==> src/rtl/alu_muldiv_seq_if.sv <==
// ----------------------------------------------------------------------------
// alu_muldiv_seq_if
// Bundles the sequencer's request/result handshake and its connection to the
// shared 16-bit combinational ALU.
//   start/op/opa/opb        : operation request from the control unit
//   busy/done               : iteration in progress / one-cycle completion pulse
//   res_hi/res_lo           : product[31:16]/[15:0] or remainder/quotient
//   div_by_zero             : flags a divide whose divisor was zero
//   alu_A/alu_B/alu_ALUOp   : operands and opcode driven into the shared ALU
//   alu_result/alu_carry    : combinational ALU response
// The slave modport is the sequencer; the master modport is its environment
// (control unit plus ALU).
// ----------------------------------------------------------------------------
interface alu_muldiv_seq_if #(
    parameter int WIDTH = 16
);
    logic             start;
    logic             op;
    logic [WIDTH-1:0] opa;
    logic [WIDTH-1:0] opb;
    logic             busy;
    logic             done;
    logic [WIDTH-1:0] res_hi;
    logic [WIDTH-1:0] res_lo;
    logic             div_by_zero;
    logic [WIDTH-1:0] alu_A;
    logic [WIDTH-1:0] alu_B;
    logic [1:0]       alu_ALUOp;
    logic [WIDTH-1:0] alu_result;
    logic             alu_carry;

    modport slave (
        input  start, op, opa, opb, alu_result, alu_carry,
        output busy, done, res_hi, res_lo, div_by_zero, alu_A, alu_B, alu_ALUOp
    );

    modport master (
        output start, op, opa, opb, alu_result, alu_carry,
        input  busy, done, res_hi, res_lo, div_by_zero, alu_A, alu_B, alu_ALUOp
    );
endinterface

==> src/rtl/alu_muldiv_seq.sv <==
// ----------------------------------------------------------------------------
// alu_muldiv_seq
// Multi-cycle unsigned 16x16 multiply (shift-add) and 16/16 divide (restoring)
// that borrows the shared combinational ALU for its add/subtract step, one
// iteration per clock, WIDTH iterations per operation.
// Ports:
//   clk    : system clock, rising edge
//   reset  : synchronous, active-high; aborts any operation without a done
//   bus    : alu_muldiv_seq_if.slave (request, results, ALU drive/response)
// ----------------------------------------------------------------------------
module alu_muldiv_seq #(
    parameter int WIDTH = 16
) (
    input  logic             clk,
    input  logic             reset,
    alu_muldiv_seq_if.slave  bus
);
    localparam int CW = $clog2(WIDTH);

    typedef enum logic [1:0] {
        S_IDLE = 2'd0,
        S_MUL  = 2'd1,
        S_DIV  = 2'd2,
        S_DONE = 2'd3
    } state_t;

    state_t           r_state, w_state_nx;
    logic [CW-1:0]    r_cnt, w_cnt_nx;
    // r_hi/r_lo hold P_hi/P_lo during multiply and R/Q during divide;
    // r_m holds the multiplicand M or the divisor D.
    logic [WIDTH-1:0] r_hi, w_hi_nx;
    logic [WIDTH-1:0] r_lo, w_lo_nx;
    logic [WIDTH-1:0] r_m, w_m_nx;
    logic [WIDTH-1:0] r_res_hi, r_res_lo;
    logic             r_dbz;

    logic             w_cap;
    logic [WIDTH-1:0] w_cap_hi, w_cap_lo;
    logic             w_cap_dbz;
    logic [WIDTH-1:0] w_alu_a, w_alu_b;
    logic [1:0]       w_alu_op;
    logic [WIDTH-1:0] w_s;

    always_comb begin
        w_state_nx = r_state;
        w_cnt_nx   = r_cnt;
        w_hi_nx    = r_hi;
        w_lo_nx    = r_lo;
        w_m_nx     = r_m;
        w_cap      = 1'b0;
        w_cap_hi   = r_hi;
        w_cap_lo   = r_lo;
        w_cap_dbz  = 1'b0;
        w_alu_a    = '0;
        w_alu_b    = '0;
        w_alu_op   = 2'b00;
        // Shifted partial remainder for the divide step; its top bit r_hi[MSB]
        // is the 17th bit that the 16-bit ALU compare cannot see.
        w_s        = {r_hi[WIDTH-2:0], r_lo[WIDTH-1]};

        case (r_state)
            S_IDLE, S_DONE: begin
                if (r_state == S_DONE) begin
                    w_state_nx = S_IDLE;
                end
                if (bus.start) begin
                    w_cnt_nx = '0;
                    w_hi_nx  = '0;
                    if (!bus.op) begin
                        w_lo_nx    = bus.opb;
                        w_m_nx     = bus.opa;
                        w_state_nx = S_MUL;
                    end else begin
                        w_lo_nx = bus.opa;
                        w_m_nx  = bus.opb;
                        if (bus.opb == '0) begin
                            // Divide by zero completes without iterating.
                            w_state_nx = S_DONE;
                            w_cap      = 1'b1;
                            w_cap_hi   = bus.opa;
                            w_cap_lo   = '1;
                            w_cap_dbz  = 1'b1;
                        end else begin
                            w_state_nx = S_DIV;
                        end
                    end
                end
            end

            S_MUL: begin
                w_alu_a  = r_hi;
                w_alu_b  = r_lo[0] ? r_m : '0;
                w_alu_op = 2'b00;
                w_hi_nx  = {bus.alu_carry, bus.alu_result[WIDTH-1:1]};
                w_lo_nx  = {bus.alu_result[0], r_lo[WIDTH-1:1]};
                w_cnt_nx = r_cnt + 1'b1;
                if (r_cnt == CW'(WIDTH - 1)) begin
                    w_state_nx = S_DONE;
                    w_cap      = 1'b1;
                    w_cap_hi   = w_hi_nx;
                    w_cap_lo   = w_lo_nx;
                end
            end

            S_DIV: begin
                w_alu_a  = w_s;
                w_alu_b  = r_m;
                w_alu_op = 2'b01;
                if (r_hi[WIDTH-1] | bus.alu_carry) begin
                    w_hi_nx = bus.alu_result;
                    w_lo_nx = {r_lo[WIDTH-2:0], 1'b1};
                end else begin
                    w_hi_nx = w_s;
                    w_lo_nx = {r_lo[WIDTH-2:0], 1'b0};
                end
                w_cnt_nx = r_cnt + 1'b1;
                if (r_cnt == CW'(WIDTH - 1)) begin
                    w_state_nx = S_DONE;
                    w_cap      = 1'b1;
                    w_cap_hi   = w_hi_nx;
                    w_cap_lo   = w_lo_nx;
                end
            end

            default: w_state_nx = S_IDLE;
        endcase
    end

    always_ff @(posedge clk) begin
        if (reset) begin
            r_state  <= S_IDLE;
            r_cnt    <= '0;
            r_hi     <= '0;
            r_lo     <= '0;
            r_m      <= '0;
            r_res_hi <= '0;
            r_res_lo <= '0;
            r_dbz    <= 1'b0;
        end else begin
            r_state <= w_state_nx;
            r_cnt   <= w_cnt_nx;
            r_hi    <= w_hi_nx;
            r_lo    <= w_lo_nx;
            r_m     <= w_m_nx;
            if (w_cap) begin
                r_res_hi <= w_cap_hi;
                r_res_lo <= w_cap_lo;
                r_dbz    <= w_cap_dbz;
            end
        end
    end

    assign bus.busy        = (r_state == S_MUL) || (r_state == S_DIV);
    assign bus.done        = (r_state == S_DONE);
    assign bus.res_hi      = r_res_hi;
    assign bus.res_lo      = r_res_lo;
    assign bus.div_by_zero = r_dbz;
    assign bus.alu_A       = w_alu_a;
    assign bus.alu_B       = w_alu_b;
    assign bus.alu_ALUOp   = w_alu_op;

endmodule

==> src/flat_wrapper.sv <==
// flat-port wrapper written by rule: the top's interface ports become plain ports
module alu_muldiv_seq_flat 
#(
    parameter int WIDTH = 16
)
  (clk, reset, bus_start, bus_op, bus_opa, bus_opb, bus_alu_result, bus_alu_carry, bus_busy, bus_done, bus_res_hi, bus_res_lo, bus_div_by_zero, bus_alu_A, bus_alu_B, bus_alu_ALUOp);
  alu_muldiv_seq_if #(.WIDTH(WIDTH)) bus_i ();
  input  logic clk;
  input  logic reset;
  input wire logic [$bits(bus_i.start)-1:0] bus_start;
  input wire logic [$bits(bus_i.op)-1:0] bus_op;
  input wire logic [$bits(bus_i.opa)-1:0] bus_opa;
  input wire logic [$bits(bus_i.opb)-1:0] bus_opb;
  input wire logic [$bits(bus_i.alu_result)-1:0] bus_alu_result;
  input wire logic [$bits(bus_i.alu_carry)-1:0] bus_alu_carry;
  output wire logic [$bits(bus_i.busy)-1:0] bus_busy;
  output wire logic [$bits(bus_i.done)-1:0] bus_done;
  output wire logic [$bits(bus_i.res_hi)-1:0] bus_res_hi;
  output wire logic [$bits(bus_i.res_lo)-1:0] bus_res_lo;
  output wire logic [$bits(bus_i.div_by_zero)-1:0] bus_div_by_zero;
  output wire logic [$bits(bus_i.alu_A)-1:0] bus_alu_A;
  output wire logic [$bits(bus_i.alu_B)-1:0] bus_alu_B;
  output wire logic [$bits(bus_i.alu_ALUOp)-1:0] bus_alu_ALUOp;
  assign bus_i.start = bus_start;
  assign bus_i.op = bus_op;
  assign bus_i.opa = bus_opa;
  assign bus_i.opb = bus_opb;
  assign bus_i.alu_result = bus_alu_result;
  assign bus_i.alu_carry = bus_alu_carry;
  assign bus_busy = bus_i.busy;
  assign bus_done = bus_i.done;
  assign bus_res_hi = bus_i.res_hi;
  assign bus_res_lo = bus_i.res_lo;
  assign bus_div_by_zero = bus_i.div_by_zero;
  assign bus_alu_A = bus_i.alu_A;
  assign bus_alu_B = bus_i.alu_B;
  assign bus_alu_ALUOp = bus_i.alu_ALUOp;
  alu_muldiv_seq #(.WIDTH(WIDTH)) u_core (.clk(clk), .reset(reset), .bus(bus_i));
endmodule
==> config.mk <==
export PLATFORM = asap7
export DESIGN_NAME = alu_muldiv_seq_flat
export DESIGN_NICKNAME = d
export VERILOG_FILES = /design/src/rtl/alu_muldiv_seq_if.sv /design/src/rtl/alu_muldiv_seq.sv /design/src/flat_wrapper.sv
export SDC_FILE = /design/constraint.sdc
export NUM_CORES = 1
export LEC_CHECK = 0
export ABC_AREA = 1
export BUFFER_PORTS_ARGS = -buffer_cell BUFx4_ASAP7_75t_R
export CAP_MARGIN = 20
export CORE_ASPECT_RATIO = 1.4
export CORE_MARGIN = 1
export CORE_UTILIZATION = 43
export CORNER = WC
export DETAILED_ROUTE_END_ITERATION = 8
export PLACE_DENSITY_LB_ADDON = 0.1
export SLEW_MARGIN = 10
export SYNTH_ARGS = -nofsm -noshare
export SYNTH_HDL_FRONTEND = slang
export SYNTH_SLANG_ARGS = --single-unit
==> constraint.sdc <==
# times in ps, capacitances in fF
create_clock -name clk -period 786 [get_ports clk]
set_input_delay 39.3 -clock clk [delete_from_list [all_inputs] [get_ports clk]]
set_output_delay 39.3 -clock clk [all_outputs]
set_load 2 [all_outputs]
== Yosys cells after proc, flatten, opt, wreduce, memory -nomap -nowiden ==
Index checks and enable logic that the tools add are counted.

* Bits of input ports: 53
* Output and inout bits: 69
* Logic and storage cells: 62
* Register bits: 87

* Add/subtract/negate cells: 1
* Bitwise operators: 1
* Reductions and logical operators: 7
* Eq/ne operators: 7
* Muxes and demuxes: 38

{| class="wikitable"
|+ Operators by type and width
! operator !! count
|-
| $mux 16 || 16
|-
| $pmux 16 s3 || 4
|-
| $pmux 16 s2 || 2
|-
| $logic_not 16->1 || 1
|-
| $mux 1 || 8
|-
| $mux 2 || 4
|-
| $pmux 4 s2 || 1
|-
| $add 4x1->4 const B || 1
|-
| $eq 2x2->1 const B || 2
|-
| $eq 4x4->1 const B || 1
|-
| $mux 4 || 1
|-
| $pmux 2 s2 || 1
|-
| $reduce_and 2->1 || 2
|-
| $reduce_or 2->1 || 2
|-
| $ne 3x3->1 const B || 1
|-
| $eq 2x1->1 const B || 1
|-
| $logic_not 2->1 || 1
|-
| $ne 2x1->1 const B || 1
|-
| $ne 2x2->1 const B || 1
|-
| $pmux 1 s2 || 1
|-
| $logic_or 1x1->1 || 1
|-
| $or 1x1->1 || 1
|}

== Longest topological paths before layout ==
* Depth after elaboration: 5
* Gate-level depth with buffers: 9
* Mapped depth without buffers: 8

== Worst setup path after synthesis ==
Ideal clock, no wire load.

* Kind: register -> register
* Start: register u_core.r_state[1]
* End: register u_core.r_hi[5]
* Setup time: 30.0 ps
* Buffers on the path: 1
* Arrival: 419.6 ps
* Slack: 336.4 ps
* Cell stages (with the launch flop): 8
* Required time: 756.0 ps
* Period minus slack after synthesis: 449.6 ps
* Cells stage by stage: DFFHQNx1 > INVx1 > NAND2x1 > NOR2x1 > BUFx2 > OAI21x1 > OA211x2 > NOR2x1

* Word-level cells in the longest chain between the ends: 3
* Elaborated cells between the ends (all ways): 7
* Classes of those cells: eq/ne (4); mux (1); reduce/logical (2)

{| class="wikitable"
|+ Ends and longest elaborated chain
! item !! RTL line !! source
|-
| from (decl) || alu_muldiv_seq.sv:27 || <nowiki>state_t r_state, w_state_nx;</nowiki>
|-
| from (signal assigned) || alu_muldiv_seq.sv:140 || <nowiki>r_state <= w_state_nx;</nowiki>
|-
| $eq 2x2->1 or $logic_not 2->1 (tied branches) || alu_muldiv_seq.sv:61 || <nowiki>case (r_state)</nowiki>
|-
| $reduce_or 2->1 || alu_muldiv_seq.sv:61 ||
|-
| $pmux 16 s3 or $ne 2x2->1 (tied branches) || n/a ||
|-
| to (signal assigned) || alu_muldiv_seq.sv:142 || <nowiki>r_hi <= w_hi_nx;</nowiki>
|-
| to (decl) || alu_muldiv_seq.sv:31 || <nowiki>logic [WIDTH-1:0] r_hi, w_hi_nx;</nowiki>
|}

Parallel ways exist; a longest one is shown, timed or not.
A chain may end at the register's enable or synchronous reset.

== Worst setup path in the final report ==
* Start: register u_core.r_state[0]
* End: output port bus_alu_B[6]

* Word-level cells in the longest chain between the ends: 2
* Elaborated cells between the ends (all ways): 3
* Classes of those cells: eq/ne (2); mux (1)

{| class="wikitable"
|+ Ends and longest elaborated chain
! item !! RTL line !! source
|-
| $eq 2x2->1 or $eq 2x1->1 (tied branches) || alu_muldiv_seq.sv:61 ||
|-
| $pmux 16 s2 (*) || alu_muldiv_seq.sv:61 ||
|-
| to (decl) || flat_wrapper.sv:22 || <nowiki>output wire logic [$bits(bus_i.alu_B)-1:0] bus_alu_B;</nowiki>
|}

Every way passes the cells marked *; elsewhere a longest branch is shown, timed or not.

==> impl_metrics.json <==
{
  "wl_um": 2150,
  "num_vias": 6695,
  "cp-end-kind": "output port",
  "critPathKind": "flop to output port",
  "r2r_setup_slack_ps": 176,
  "crit_path_start": "u_core.r_state[0]",
  "rr_endpoint": "u_core.bus.res_hi[10]",
  "dp.cells": 936,
  "synth_seq_area_share_pct": 29.9,
  "final.setup.tns_ps": 0,
  "fin_worst_skew_ps": 6.98,
  "layout_setup_ws_ps": 89.4,
  "wl_m2_um": 768,
  "clock_latency_ps": 98,
  "critPathMaxFanout": 32,
  "first_pass_iters": 3,
  "cp-start-kind": "flop",
  "rsz0062_at_grt": "no",
  "pin_count": 122,
  "cp.arrival_ps": 657,
  "gp_congestion": 0.538,
  "hpwlAfterDp_um": 1660,
  "cts_buffers": 9,
  "synth.area.top_cells": "DFFHQNx1, AOI21x1, AO21x1",
  "synth_cells": 739,
  "fmax_ghz": 1.44,
  "grt_overflow": 0,
  "fin_crit_sh_pct": 88.6,
  "cts_tree": "done",
  "cts.sinks": 87,
  "power_density_nw_per_um2": 4630,
  "netlist_area_um2": 84.8,
  "grt_pass1_vias": 6443,
  "clk_pin_slew_ps": 43,
  "fin_crit_ps": 697,
  "fin_cells": 970,
  "ctsResizeCount": 0,
  "grt_use_total_pct": 10.3,
  "die_height_um": 18.6,
  "avgSynthCellArea_um2": 0.115,
  "yosysUniqueCellTypes": 29,
  "wl_per_cell_um": 2.22,
  "ys.flop_type": "DFFHQNx1",
  "outcome": "finished, final reports clean",
  "ir_drop_v": 0.00133,
  "reg2reg_from": "u_core.r_state[0]",
  "cts_setup_buffers": 0,
  "std_cell_rows": 61,
  "start_util_pct": 43.5,
  "portBuffers": 120,
  "hold_viol_final": 0,
  "yosysTopAreaCellShare_pct": 29.9,
  "core_um2": 195,
  "maxSlewHeadroom_pct": 17.7,
  "fill_cells": 1137,
  "synth_top_area_cell": "DFFHQNx1",
  "crit_required_ps": 747,
  "synth_nets": 792,
  "async_flop_share_pct": 0,
  "areaGrowthSynthToFinish_pct": 18.6,
  "grt_max_degree": 45,
  "wl_m4_um": 161,
  "die_area_um2": 258,
  "multiInputGateArea_um2": 51.0,
  "worstRegToRegCells": 6,
  "place_ws_ps": 191,
  "drive_above_1_share_pct": 31.5,
  "nNetsFinal": 896,
  "leakagePower_nw": 1350,
  "drc": 0,
  "hp-class": "input pin to flop",
  "setup_violations": 0,
  "die_x_um": 13.9,
  "clock_path_buffers": 2,
  "via_per_inst": 6.90,
  "cts_hold_buf": 16,
  "crit_end": "bus_alu_B[6]",
  "yosysMostFrequentCell": "AOI21x1",
  "drv_slew": 0,
  "regArea_um2": 25.4,
  "drt_iter0_drc": 150,
  "diodes": 0,
  "tightest_slew_ps": 263,
  "grt_pass1_wl_um": 3340,
  "m3_length_um": 1140,
  "yosys_warnings": 1,
  "ant_nets": 0,
  "synth-seq-cells": 87,
  "clock-root-buffer": "BUFx4",
  "synth.top_cells.by_count": "AOI21x1, INVx1, AO21x1",
  "maxCapViolations": 0,
  "htree_levels": 3
}
-- logic make-up (layout without fill, tap and decap cells) --
group,Yosys count,count (layout),share of synthesized area (%)
compound gates,309,309,39.2
xor+xnor,1,1,0.189
simple gates,193,193,20.7
other cells,1,1,0.0516
flops,87,87,29.9
buf+inv,148,257,9.94
-- metal layers --
| metal | vias to the layer above | share of wire, % | global-route usage (%) |
|---|---|---|---|
| M7 | - | 0 | 0 |
| M6 | 0 | 0 | 0 |
| M5 | 0 | 3.9 | 3.23 |
| M4 | 76 | 7.5 | 2.48 |
| M3 | 356 | 53 | 22.7 |
| M2 | 3619 | 36 | 21.4 |
| M1 | 2644 | - | - |
-- final cells by class --
cell class                      count  area share, %
Multi-Input combinational cell    503           50.7
Sequential cell                    87           25.2
Timing Repair Buffer              146           14.2
Inverter                           95           4.26
Tap cell                          122           3.54
Clock buffer                       12           1.44
Clock inverter                      4          0.609
Tie cell                            1         0.0435
-- metrics by stage --
stage / hold slack (ps) / util, % / area (µm²) / total power (W)
finish: 9.48 / 51.6 / 101 / 0.000466
global route: 3.98 / 51.6 / 101 / 0.000482
CTS: 6.39 / 51.5 / 100 / 0.000466
detailed placement: 90.2 / 49.9 / 97.1 / 0.000400
global placement: 88.8 / 49.9 / 97.1 / 0.000399
floorplan: 51.2 / - / 84.8 / 0.000358
-- critical path, cell delays in order (launching register included) --
cell      delay [ps]
DFFHQNx1         119
XNOR2x2          143
INVx1            169
AND3x1            76
BUFx4             40
-- cells in the final DEF, fill, tap and decap left out, types with 2 or more instances in the layout --
master	n
INVx3	2
NOR2x1	62
NAND3x2	2
AND3x1	19
AO22x1	7
AND2x2	37
OA211x2	18
BUFx2	22
NAND3x1	3
INVx1	90
BUFx4f	3
BUFx10	2
INVx5	2
DFFHQNx1	87
OA21x2	41
NAND2x1	66
OR3x1	3
AOI22x1	3
BUFx4	129
AOI21x1	101
INVx2	3
OAI21x1	48
AO21x1	88
-- where the power goes --
part	switching [W]	total, W	internal (W)
Sequential	0.0000179	0.000159	0.000141
Clock	0.0000389	0.0000679	0.0000290
Combinational	0.000137	0.000239	0.000101
Total	0.000194	0.000466	0.000271
-- registers in the layout (all words and copies together), names as in the netlist --
signal,flops
u_core.r_lo,16
u_core.bus.res_lo,16
u_core.r_state,2
u_core.r_hi,16
u_core.bus.res_hi,16
u_core.r_cnt,4
u_core.r_m,16
u_core.bus.div_by_zero,1
-- how the worst min path moves through the flow --
stage | slack (ps) | cells after the start | to | start
final | 9 | 4 | u_core.r_m[11] | bus_opb[11]
after floorplan | 51 | 2 | u_core.r_m[0] | bus_opa[0]
after global routing | 4 | 4 | u_core.r_m[11] | bus_opb[11]
after detailed placement | 90 | 1 | u_core.r_lo[6] | u_core.r_lo[6]
after global placement | 89 | 1 | u_core.r_lo[6] | u_core.r_lo[6]
after CTS | 6 | 4 | u_core.r_m[11] | bus_opb[11]
No activity file was read; power rests on OpenSTA's default activity.
